File: config.mk
export PLATFORM = asap7
export DESIGN_NAME = arbitro_vc
export DESIGN_NICKNAME = d
export VERILOG_FILES = /design/src/rtl/arbitro_vc.sv
export SDC_FILE = /design/constraint.sdc
export NUM_CORES = 1
export LEC_CHECK = 0
export CAP_MARGIN = 10
export CORE_MARGIN = 1.5
export CORE_UTILIZATION = 39
export CORNER = TC
export CTS_CLUSTER_DIAMETER = 30
export CTS_CLUSTER_SIZE = 30
export DETAILED_ROUTE_END_ITERATION = 7
export DONT_BUFFER_PORTS = 1
export SLEW_MARGIN = 25
export SYNTH_ARGS = -nofsm -noshare
export SYNTH_HDL_FRONTEND = slang
export SYNTH_SLANG_ARGS = --single-unit
File: constraint.sdc
# times in ps, capacitances in fF
create_clock -name clk -period 910 [get_ports clk]
set_input_delay 182 -clock clk [delete_from_list [all_inputs] [get_ports clk]]
set_output_delay 182 -clock clk [all_outputs]
set_load 1 [all_outputs]
File: src/rtl/arbitro_vc.sv
// ---------------------------------------------------------------------------
// arbitro_vc
// Weighted round-robin arbiter that moves words from the virtual-channel
// FIFOs into the destination FIFOs of the transmission layer. Each cycle at
// most one non-empty VC whose head word targets a destination that is not
// almost-full is granted. The granted word is popped combinationally and
// pushed, one cycle later, into the destination selected by the word's top
// two bits. Forwarding only happens while the link state machine is active;
// per-VC weights are latched while the link is inactive.
//
// Ports:
//   clk            rising-edge clock
//   reset          asynchronous, active-low; 0 clears all state at once
//   active         link state machine active flag; 1 enables forwarding
//   weights        per-VC weight, VC v at [v*W_WIDTH +: W_WIDTH]
//   vc_empty       empty flag of each first-word-fall-through VC FIFO
//   vc_data        head word of each VC FIFO, VC v at [v*DATA_WIDTH +: DATA_WIDTH]
//   d_almost_full  almost-full flag of each destination FIFO
//   vc_pop         one-hot pop strobe (combinational)
//   d_push         one-hot push strobe (registered)
//   d_data         word presented to the destination FIFOs (registered)
//   busy           registered; 1 whenever d_push is nonzero
// ---------------------------------------------------------------------------
module arbitro_vc #(
    parameter int DATA_WIDTH = 6,
    parameter int NUM_VC     = 4,
    parameter int NUM_D      = 4,
    parameter int W_WIDTH    = 3
) (
    input  logic                          clk,
    input  logic                          reset,
    input  logic                          active,
    input  logic [NUM_VC*W_WIDTH-1:0]     weights,
    input  logic [NUM_VC-1:0]             vc_empty,
    input  logic [NUM_VC*DATA_WIDTH-1:0]  vc_data,
    input  logic [NUM_D-1:0]              d_almost_full,
    output logic [NUM_VC-1:0]             vc_pop,
    output logic [NUM_D-1:0]              d_push,
    output logic [DATA_WIDTH-1:0]         d_data,
    output logic                          busy
);

    localparam int PTR_W  = (NUM_VC > 1) ? $clog2(NUM_VC) : 1;
    localparam int DEST_W = 2;

    // Registered arbitration state
    logic [PTR_W-1:0]   ptr;
    logic [W_WIDTH-1:0] credit;
    logic [W_WIDTH-1:0] wreg [NUM_VC];

    // Combinational arbitration signals
    logic [DEST_W-1:0]     dest [NUM_VC];
    logic [NUM_VC-1:0]     elig;
    logic                  grant_valid;
    logic [PTR_W-1:0]      grant_idx;
    logic [PTR_W-1:0]      cand;
    logic [W_WIDTH-1:0]    eff_weight;
    logic [W_WIDTH-1:0]    credit_next;
    logic [DATA_WIDTH-1:0] grant_word;
    logic [DEST_W-1:0]     grant_dest;
    logic [NUM_D-1:0]      push_onehot;

    // Destination of each head word and per-VC eligibility. Reset is folded
    // in so that vc_pop drops to zero the moment reset asserts, even though
    // the registered state it depends on is also being cleared.
    always_comb begin
        for (int v = 0; v < NUM_VC; v++) begin
            dest[v] = vc_data[v*DATA_WIDTH + DATA_WIDTH - DEST_W +: DEST_W];
            elig[v] = reset & active & ~vc_empty[v] & ~d_almost_full[dest[v]];
        end
    end

    // Grant selection. The current VC keeps the grant while it still has
    // credit; otherwise the search starts at ptr+1 and wraps so that ptr is
    // examined last. A zero weight is promoted to one so no VC is starved.
    always_comb begin
        grant_valid = 1'b0;
        grant_idx   = ptr;
        cand        = ptr;
        eff_weight  = '0;
        credit_next = credit;
        if (elig[ptr] && (credit != '0)) begin
            grant_valid = 1'b1;
            grant_idx   = ptr;
            credit_next = credit - W_WIDTH'(1);
        end else begin
            for (int i = 1; i <= NUM_VC; i++) begin
                cand = PTR_W'((int'(ptr) + i) % NUM_VC);
                if (!grant_valid && elig[cand]) begin
                    grant_valid = 1'b1;
                    grant_idx   = cand;
                end
            end
            eff_weight = wreg[grant_idx];
            if (eff_weight == '0) begin
                eff_weight = W_WIDTH'(1);
            end
            credit_next = eff_weight - W_WIDTH'(1);
        end
    end

    // Word and destination of the granted VC
    always_comb begin
        grant_word = '0;
        for (int v = 0; v < NUM_VC; v++) begin
            if (grant_idx == PTR_W'(v)) begin
                grant_word = vc_data[v*DATA_WIDTH +: DATA_WIDTH];
            end
        end
        grant_dest  = dest[grant_idx];
        push_onehot = NUM_D'(1) << grant_dest;
    end

    // Pop strobe goes out in the same cycle as the grant
    always_comb begin
        vc_pop = '0;
        if (grant_valid) begin
            vc_pop[grant_idx] = 1'b1;
        end
    end

    // Arbitration state and registered push. While inactive the weights are
    // re-latched every cycle and credit is cleared, so the next active period
    // starts a fresh search from the VC after the last one granted.
    always_ff @(posedge clk or negedge reset) begin
        if (!reset) begin
            ptr    <= PTR_W'(NUM_VC - 1);
            credit <= '0;
            d_push <= '0;
            d_data <= '0;
            busy   <= 1'b0;
            for (int v = 0; v < NUM_VC; v++) begin
                wreg[v] <= W_WIDTH'(1);
            end
        end else if (active) begin
            if (grant_valid) begin
                ptr    <= grant_idx;
                credit <= credit_next;
                d_data <= grant_word;
                d_push <= push_onehot;
                busy   <= 1'b1;
            end else begin
                d_push <= '0;
                busy   <= 1'b0;
            end
        end else begin
            d_push <= '0;
            busy   <= 1'b0;
            credit <= '0;
            for (int v = 0; v < NUM_VC; v++) begin
                wreg[v] <= weights[v*W_WIDTH +: W_WIDTH];
            end
        end
    end

endmodule
==> results of run 1 <==
-- registers in the layout, indices dropped and copies added, names as in the netlist --
name and flops:
wreg 12, d_data 6, d_push 4, credit 3, ptr 2, busy 1
-- critical path, stage by stage --
cell	delay [ps]
NAND2x2	18
NOR2x1	21
OA211x2	40
OA21x2	34
OA211x2	39
AO21x2	40
INVx3	25
AND3x1	32
-- through the flow --
| step | power (mW) | setup slack [ps] | utilization, % | cell area, um2 | cells |
|---|---|---|---|---|---|
| finish | 0.1665 | 287.9 | 44.61 | 34.13 | 326 |
| global route | 0.1740 | 274.5 | 44.61 | 34.13 | 326 |
| CTS | 0.1681 | 288.8 | 44.23 | 33.84 | 324 |
| detailed placement | 0.1504 | 289.1 | 43.71 | 33.45 | 320 |
| global placement | 0.1499 | 293.6 | 43.71 | 33.45 | 320 |
| floorplan | 0.1451 | 295.3 | - | 32.13 | 262 |
-- final cells by class --
cell class | instances | area share, %
clock buffers | 4 | 1.153
well taps | 64 | 5.468
flip-flops and latches | 28 | 31.10
tie cells | 28 | 3.588
repair buffers | 2 | 0.8543
inverters | 30 | 3.973
multi-input cells | 170 | 53.87
-- logic make-up (layout without fill, tap and decap cells) --
family,after synthesis,in the layout
buf+inv,36,36
compound gates,79,79
simple gates,91,91
other cells,1,28
flops,28,28
-- layer usage --
| layer | GRT usage (%) | up-vias | wire length (um) |
|---|---|---|---|
| M1 | - | 862 | - |
| M2 | 11.79 | 1193 | 243 |
| M3 | 9.952 | 122 | 266 |
| M4 | 1.813 | 42 | 61 |
| M5 | 2.993 | 0 | 64 |
| M6 | 0 | 0 | 0 |
| M7 | 0 | - | 0 |
-- cell usage after synthesis (all sizes together) --
library cell	number	area (um2)
OR3	12	1.064
AND3	13	1.137
AO211	2	0.4666
NAND2	21	1.895
OAI21	19	2.216
OAI22	1	0.1458
AND2	23	2.070
TIEHI	1	0.04374
NAND3	1	0.1604
AOI221	1	0.2041
AO31	4	0.9331
OA21	14	1.429
AO221	3	0.4374
OA211	19	2.216
AND5	5	0.5832
AO222	1	0.1750
AO22	1	0.1458
DFFASRHQN	28	10.61
INV	30	1.356
BUF	6	0.5540
AO21	8	0.7290
AOI211	1	0.1750
NOR2	11	1.021
OR4	1	0.1166
AOI21	2	0.2333
AOI22	3	0.4374
OR2	2	0.1750
OR5	1	0.1166
AND4	1	0.1021
-- how the worst max path moves through the flow --
stage                                start         to  slack [ps]  cells past startpoint
after global placement    d_almost_full[2]  vc_pop[1]         294                      8
after global routing                 reset  vc_pop[3]         274                      8
after detailed placement             reset  vc_pop[1]         289                      8
after CTS                            reset  vc_pop[1]         289                      8
final                                reset  vc_pop[1]         288                      8
after floorplan           d_almost_full[2]  vc_pop[1]         295                      9
-- where the power goes --
| group | internal [mW] | total (mW) | leakage (nW) | switching [mW] |
|---|---|---|---|---|
| combinational | 0.0463 | 0.0981 | 16.7 | 0.0518 |
| clock | 0.00713 | 0.0180 | 0.443 | 0.0109 |
| sequential | 0.0427 | 0.0503 | 4.67 | 0.00759 |
| total | 0.0962 | 0.166 | 21.8 | 0.0703 |
==> results.py, run 1 <==
metrics = {
    "route": {
        "drt_iter0_drc": 83,
        "wl_per_cell_um": 1.954,
        "vias_per_cell": 6.807,
        "routed_wl_um": 637,
        "drtPass1Iterations": 2,
        "drc": 0,
        "vias": 2219,
        "ant_nets": 0,
    },
    "worst_setup_path": {
        "endpoint_kind": "output pin",
        "required_ps": 728,
        "crit_type": "primary input to output pin",
        "reg2reg_to": "d_data[5]$_DFFE_PN0P_",
        "r2r_start": "ptr[0]$_DFFE_PN1P_",
        "worst_ep_arrival_time_ps": 440,
        "start_kind": "primary input",
        "crit_fanout": 29,
        "rrSetupSlack_ps": 486,
        "r2r_cells": 9,
    },
    "sta": {
        "fin_tns_setup_ps": 0,
        "fmax_ghz": 1.607,
        "period_share_pct": 68.36,
        "drv_slew": 0,
        "rsz0062_at_grt": "false",
        "tightest_slew_ps": 140.9,
        "min_period_ps": 622.1,
        "finalHoldViolations": 0,
        "hold_slack_ps": 53.22,
        "relSlewSlack_pct": 55.98,
        "setup_violations": 0,
        "finClkSkew_ps": 7.048,
    },
    "layout": {
        "num-fill-cells": 420,
        "nNetsFinal": 310,
        "final_cell_mix": "28 x INVx1, 28 x DFFASRHQNx1, 28 x TIEHIx1",
        "antenna_cells": 0,
        "multiInputGateArea_um2": 18.39,
        "drive_gt1_share_pct": 30.53,
        "synthToLayoutAreaGrowth_pct": 10.27,
        "seqCellArea_um2": 10.61,
    },
    "global_routing": {
        "grt_pass1_wl_um": 987,
        "grt.total_usage_pct": 5.396,
        "grt.overflow.total": 0,
        "grt_max_degree": 30,
        "grt_pass1_vias": 2101,
    },
    "clock_network": {
        "postCtsSetupRepairBufs": 0,
        "cts-buffers-inserted": 3,
        "ctsHoldBuffers": 0,
        "cts.sinks": 28,
        "clk_pin_slew_worst_paths_ps": 48,
        "ctsResizeCount": 0,
        "cts_tree": "done",
        "htree_levels": 1,
        "cts-root-buf": "BUFx2",
        "clk_path_buf_depth": 2,
        "clk_latency_ps": 53,
    },
    "synthesis": {
        "ys_seq_area_share_pct": 34.29,
        "synth_comb_area_leader": "compound AO/OA/AOI/OAI gates",
        "synth-compound-area-share_pct": 32.12,
        "ys_ff_latch": 28,
        "synth_adder_area_share_pct": 0,
        "synth_xor_area_share_pct": 0,
        "synth_simple_gate_area_share_pct": 27.27,
        "netlist_area_um2": 30.95,
        "synth.distinct_cells": 38,
        "yosys_warnings": 1,
        "syn_avg_cell_area_um2": 0.1317,
        "syn_inst": 235,
    },
    "min_path": {
        "min_path_type": "flip-flop to flip-flop",
        "holdPathEnd": "wreg[10]$_DFFE_PN0N_",
        "min_from": "wreg[10]$_DFFE_PN0N_",
        "whs_path_depth": 1,
    },
    "floorplan": {
        "die-area_um2": 141.8,
        "die_h_um": 11.91,
        "initial_utilization_pct": 40.45,
        "io-pin-count": 62,
        "placementRows": 32,
        "fp.dieW_um": 11.91,
        "fp.coreArea_um2": 76.52,
    },
    "power_and_ir_drop": {
        "power_leakage_nw": 21.78,
        "peakVddDrop_uv": 1212,
        "powerDensity_nw_per_um2": 4877,
    },
    "status": {
        "status": "completed",
    },
    "placement": {
        "hpwl_um": 522.4,
        "port_buffers": 0,
        "globalplace.congestion": 0.5381,
    },
    "run": {
        "drv_cap": 0,
    },
}
No activity file was read; power rests on OpenSTA's default activity.
==> run 2: changes to the inputs <==
==> constraint.sdc (replaced) <==
# times in ps, capacitances in fF
create_clock -name clk -period 560 [get_ports clk]
set_input_delay 112 -clock clk [delete_from_list [all_inputs] [get_ports clk]]
set_output_delay 112 -clock clk [all_outputs]
set_load 1 [all_outputs]
==> run 2 against run 1 <==
Effect of this change:
- non-clock buffer count grew 1
- wire length grew 1.7%
- global-route usage up 0.19 points
- die area is the same
- largest power group unchanged
==> results.py, run 2 (synthesized netlist as in run 1, its figures left out) <==
metrics = {
    "power_and_ir_drop": {
        "seqPwrFrac_pct": 30.1,
        "peakVddDrop_uv": 2101,
        "swShare_pct": 42.39,
        "p_int_mw": 0.1565,
        "power.net_switching_mw": 0.1152,
        "pwr-share-clk_pct": 10.8,
        "powerDensity_nw_per_um2": 7939,
        "power_leakage_nw": 21.91,
        "combPwrFrac_pct": 59.1,
    },
    "layout": {
        "nNetsFinal": 311,
        "largest_reg_flops": 12,
        "final_cell_mix": "28 x INVx1, 28 x DFFASRHQNx1, 28 x TIEHIx1",
        "regMostFlops": "wreg",
        "drive_gt1_share_pct": 30.80,
        "largestRegisters": "wreg x12, d_data x6, d_push x4",
        "antenna_cells": 0,
        "synthToLayoutAreaGrowth_pct": 10.55,
    },
    "clock_network": {
        "cts.sinks": 28,
        "clk_latency_ps": 53,
        "cts-buffers-inserted": 3,
        "cts-root-buf": "BUFx2",
        "ctsResizeCount": 0,
        "clk_pin_slew_worst_paths_ps": 48,
        "clk_path_buf_depth": 2,
        "htree_levels": 1,
        "postCtsSetupRepairBufs": 0,
        "ctsHoldBuffers": 0,
        "cts_tree": "done",
    },
    "route": {
        "vias_per_cell": 6.844,
        "routed_wl_um": 648,
        "vias": 2238,
        "drt_iter0_drc": 58,
        "drtPass1Iterations": 4,
        "wl_per_cell_um": 1.982,
        "ant_nets": 0,
        "drc": 0,
    },
    "placement": {
        "dp_worst_setup_slack_ps": 81.38,
        "globalplace.congestion": 0.5500,
        "port_buffers": 0,
        "hpwl_um": 531.3,
    },
    "sta": {
        "fin_tns_setup_ps": 0,
        "fmax_ghz": 2.002,
        "rsz0062_at_grt": "false",
        "period_share_pct": 89.18,
        "drv_slew": 0,
        "min_period_ps": 499.4,
        "finClkSkew_ps": 5.371,
        "setup_ws_ps": 60.60,
        "setup_violations": 0,
        "tightest_slew_ps": 86.97,
        "finalHoldViolations": 0,
        "relSlewSlack_pct": 72.82,
    },
    "worst_setup_path": {
        "crit_path_end": "vc_pop[1]",
        "endpoint_kind": "output pin",
        "rrSetupSlack_ps": 137,
        "r2r_cells": 9,
        "worst_ep_arrival_time_ps": 387,
        "r2r_start": "ptr[0]$_DFFE_PN1P_",
        "reg2reg_to": "d_data[5]$_DFFE_PN0P_",
        "crit_type": "flip-flop to output pin",
        "crit_fanout": 14,
        "start_kind": "flip-flop",
        "crit_start": "ptr[0]$_DFFE_PN1P_",
        "required_ps": 448,
    },
    "floorplan": {
        "io-pin-count": 62,
        "fp.dieW_um": 11.91,
        "initial_utilization_pct": 40.45,
        "placementRows": 32,
        "die-area_um2": 141.8,
        "die_h_um": 11.91,
        "fp.coreArea_um2": 76.52,
    },
    "global_routing": {
        "grt_pass1_vias": 2157,
        "grt_pass1_wl_mm": 1.024,
        "grt_max_degree": 30,
        "grt.total_usage_pct": 5.589,
        "grt.overflow.total": 0,
    },
    "run": {
        "drv_cap": 0,
    },
    "status": {
        "status": "completed",
    },
    "min_path": {
        "min_path_type": "primary input to asynchronous set/reset pin",
    },
}
-- run 2: cell types whose count changed in the layout (fill, tap and decap cells not counted) --
cell and change:
BUFx3 +1
-- run 2: power groups by stage --
stage	clock network [mW]	logic [mW]	registers, mW
3_3_place_gp	0	0.160	0.0841
2_1_floorplan	0	0.156	0.0800
3_5_place_dp	0	0.161	0.0839
5_1_grt	0.0315	0.170	0.0833
4_1_cts	0.0299	0.161	0.0820
6_report	0.0293	0.161	0.0819
-- run 2: layout make-up --
cell class,count,area (um2)
inverter,30,1.356
clock buffer,4,0.3937
multi-input combinational,170,18.39
timing repair buffer,3,0.3791
sequential,28,10.61
fill,460,42.30
tie,28,1.225
tap,64,1.866
-- run 2: how the worst min path moves through the flow --
| stage | slack (ps) | cells past startpoint | to |
|---|---|---|---|
| final | 25 | 0 | ptr[0]$_DFFE_PN1P_ |
| after floorplan | 53 | 1 | wreg[10]$_DFFE_PN0N_ |
| after global placement | 56 | 1 | wreg[10]$_DFFE_PN0N_ |
| after CTS | 21 | 0 | ptr[0]$_DFFE_PN1P_ |
| after detailed placement | 56 | 1 | wreg[10]$_DFFE_PN0N_ |
| after global routing | 21 | 0 | ptr[0]$_DFFE_PN1P_ |
-- run 2: layer usage --
layer | wire length (um) | GRT usage [%]
M6 | 0 | 0
M2 | 243 | 12.01
M5 | 62 | 2.934
M4 | 58 | 2.072
M7 | 0 | 0
M3 | 284 | 10.46
-- run 2: metrics by stage --
stage | hold WS (ps) | util, % | std cells | area (um2) | total power, mW
3_5_place_dp | 55.72 | 43.83 | 321 | 33.53 | 0.2447
2_1_floorplan | 53.40 | - | 262 | 32.13 | 0.2357
3_3_place_gp | 55.68 | 43.83 | 321 | 33.53 | 0.2440
5_1_grt | 20.52 | 44.72 | 327 | 34.22 | 0.2843
6_report | 24.61 | 44.72 | 327 | 34.22 | 0.2717
4_1_cts | 21.08 | 44.34 | 325 | 33.93 | 0.2729
-- run 2: worst max-delay path: stages (launching register included) --
cell and delay (ps):
DFFASRHQNx1 93, INVx1 25, OA211x2 44, OA21x2 34
OA211x2 39, AO21x2 40, INVx3 26, AND3x1 32
==> run 3: changes to the inputs <==
--- a/config.mk
+++ b/config.mk
@@ -13,6 +13,7 @@
 export CTS_CLUSTER_SIZE = 30
 export DETAILED_ROUTE_END_ITERATION = 7
 export DONT_BUFFER_PORTS = 1
+export REMOVE_ABC_BUFFERS = 1
 export SLEW_MARGIN = 25
 export SYNTH_ARGS = -nofsm -noshare
 export SYNTH_HDL_FRONTEND = slang
==> run 3 against run 2 <==
Effect of this change:
- combinational power about the same
- worst setup slack gained 2.4 ps
- maximum frequency grew 0.48%
- clock skew rose by 0.60 ps
- die area is the same
- core utilization is 0.23 points lower
- cell area decreased by 0.51%
- non-clock buffer count unchanged
- final cell count decreased by 0.31%
==> results.py, run 3 (synthesized netlist as in run 1, its figures left out) <==
metrics = {
    "status": {
        "status": "completed",
    },
    "sta": {
        "fmax_ghz": 2.012,
        "fin_tns_setup_ps": 0,
        "relSlewSlack_pct": 77.17,
        "min_period_ps": 497.0,
        "rsz0062_at_grt": "false",
        "period_share_pct": 88.75,
        "finalHoldViolations": 0,
        "drv_slew": 0,
        "finClkSkew_ps": 5.968,
        "tightest_slew_ps": 73.05,
        "setup_ws_ps": 62.99,
        "setup_violations": 0,
    },
    "worst_setup_path": {
        "rrSetupSlack_ps": 141,
        "max_stage_delay_ps": 94,
        "crit_fanout": 14,
        "crit_slowest_cell": "DFFASRHQNx1",
        "cp_common_cell": "OA211x2",
        "crit_type": "flip-flop to output pin",
        "required_ps": 448,
        "reg2reg_to": "d_data[5]$_DFFE_PN0P_",
        "start_kind": "flip-flop",
        "endpoint_kind": "output pin",
        "r2r_start": "ptr[0]$_DFFE_PN1P_",
        "r2r_cells": 9,
        "worst_ep_arrival_time_ps": 385,
        "crit_chain": "INVx1 -> OA211x2 -> OA21x2 -> OA211x2 -> AO21x2 -> INVx3 -> AND3x1",
    },
    "layout": {
        "postLayoutCoreUtil_pct": 44.49,
        "nNetsFinal": 311,
        "regMostFlops": "wreg",
        "largestRegisters": "wreg x12, d_data x6, d_push x4",
        "largest_reg_flops": 12,
        "drive_gt1_share_pct": 30.53,
        "synthToLayoutAreaGrowth_pct": 9.987,
        "final_cell_mix": "28 x INVx1, 28 x DFFASRHQNx1, 28 x TIEHIx1",
        "antenna_cells": 0,
    },
    "power_and_ir_drop": {
        "power_leakage_nw": 21.67,
        "powerDensity_nw_per_um2": 7775,
        "peakVddDrop_uv": 1854,
    },
    "floorplan": {
        "fp.dieW_um": 11.91,
        "fp.coreArea_um2": 76.52,
        "die-area_um2": 141.8,
        "die_h_um": 11.91,
        "initial_utilization_pct": 40.45,
        "placementRows": 32,
        "io-pin-count": 62,
    },
    "global_routing": {
        "grt_pass1_vias": 2052,
        "grt_pass1_wl_mm": 1.006,
        "grt_max_degree": 30,
        "grt.total_usage_pct": 5.512,
        "grt.overflow.total": 0,
    },
    "clock_network": {
        "cts_tree": "done",
        "postCtsSetupRepairBufs": 0,
        "clk_path_buf_depth": 2,
        "cts-root-buf": "BUFx2",
        "cts.sinks": 28,
        "ctsHoldBuffers": 0,
        "ctsResizeCount": 0,
        "clk_latency_ps": 52,
        "htree_levels": 1,
        "clk_pin_slew_worst_paths_ps": 47,
        "cts-buffers-inserted": 3,
    },
    "route": {
        "wl_per_cell_um": 1.972,
        "routed_wl_um": 643,
        "ant_nets": 0,
        "drtPass1Iterations": 4,
        "drc": 0,
        "vias": 2246,
        "vias_per_cell": 6.890,
        "drt_iter0_drc": 64,
    },
    "placement": {
        "globalplace.congestion": 0.5509,
        "dp_worst_setup_slack_ps": 81.95,
        "port_buffers": 0,
        "hpwl_um": 530,
    },
    "run": {
        "drv_cap": 0,
    },
    "min_path": {
        "min_path_type": "primary input to asynchronous set/reset pin",
    },
}
[run 3: cell types whose count changed in the layout (fill, tap and decap cells not counted)]
cell   before  now
BUFx8       1    0
[run 3: power breakdown]
group,switching [mW],leakage [nW],internal [mW]
clock network,0.0171,0.205,0.00565
logic,0.0844,16.8,0.0754
registers,0.0125,4.67,0.0695
total,0.114,21.7,0.151
[run 3: layout make-up]
type,instances,area (um2)
tie cells,28,1.225
inverters,30,1.356
well taps,64,1.866
flip-flops and latches,28,10.61
fillers,454,42.47
repair buffers,3,0.3791
multi-input cells,170,18.39
clock buffers,3,0.2187
[run 3: layer usage]
layer	share of wire [%]	GRT usage [%]	wire length (um)	up-vias
M7	0	0	0	-
M6	0	0	0	0
M5	8.6	2.519	55	0
M4	8.2	2.014	53	45
M3	46	10.28	293	121
M2	37	12.23	241	1217
M1	-	-	-	863
[run 3: metrics by stage]
| stage | hold WS, ps | cell area (um2) | cells | power (mW) |
|---|---|---|---|---|
| 3_3_place_gp | 55.24 | 33.53 | 321 | 0.2434 |
| 2_1_floorplan | 53.40 | 31.58 | 256 | 0.2284 |
| 6_report | 21.44 | 34.04 | 326 | 0.2647 |
| 5_1_grt | 16.97 | 34.04 | 326 | 0.2772 |
| 4_1_cts | 21.13 | 33.75 | 324 | 0.2658 |
| 3_5_place_dp | 56.13 | 33.53 | 321 | 0.2442 |
[run 3: critical path, delay by kind of cell (launching register included)]
family,cells,cell delay [ps]
AND/OR/NAND/NOR,1,32
buffers and inverters,2,50
AO/OA/AOI/OAI,4,155
flip-flops,1,94
[run 3: worst max-delay path by stage]
stage                             startpoint        end  slack (ps)  cells after the start
final                     ptr[0]$_DFFE_PN1P_  vc_pop[1]          63                      7
after global routing      ptr[0]$_DFFE_PN1P_  vc_pop[1]          48                      7
after CTS                 ptr[0]$_DFFE_PN1P_  vc_pop[1]          62                      7
after detailed placement    d_almost_full[2]  vc_pop[1]          82                      8
after global placement      d_almost_full[2]  vc_pop[3]          85                      8
after floorplan             d_almost_full[2]  vc_pop[1]          99                      8
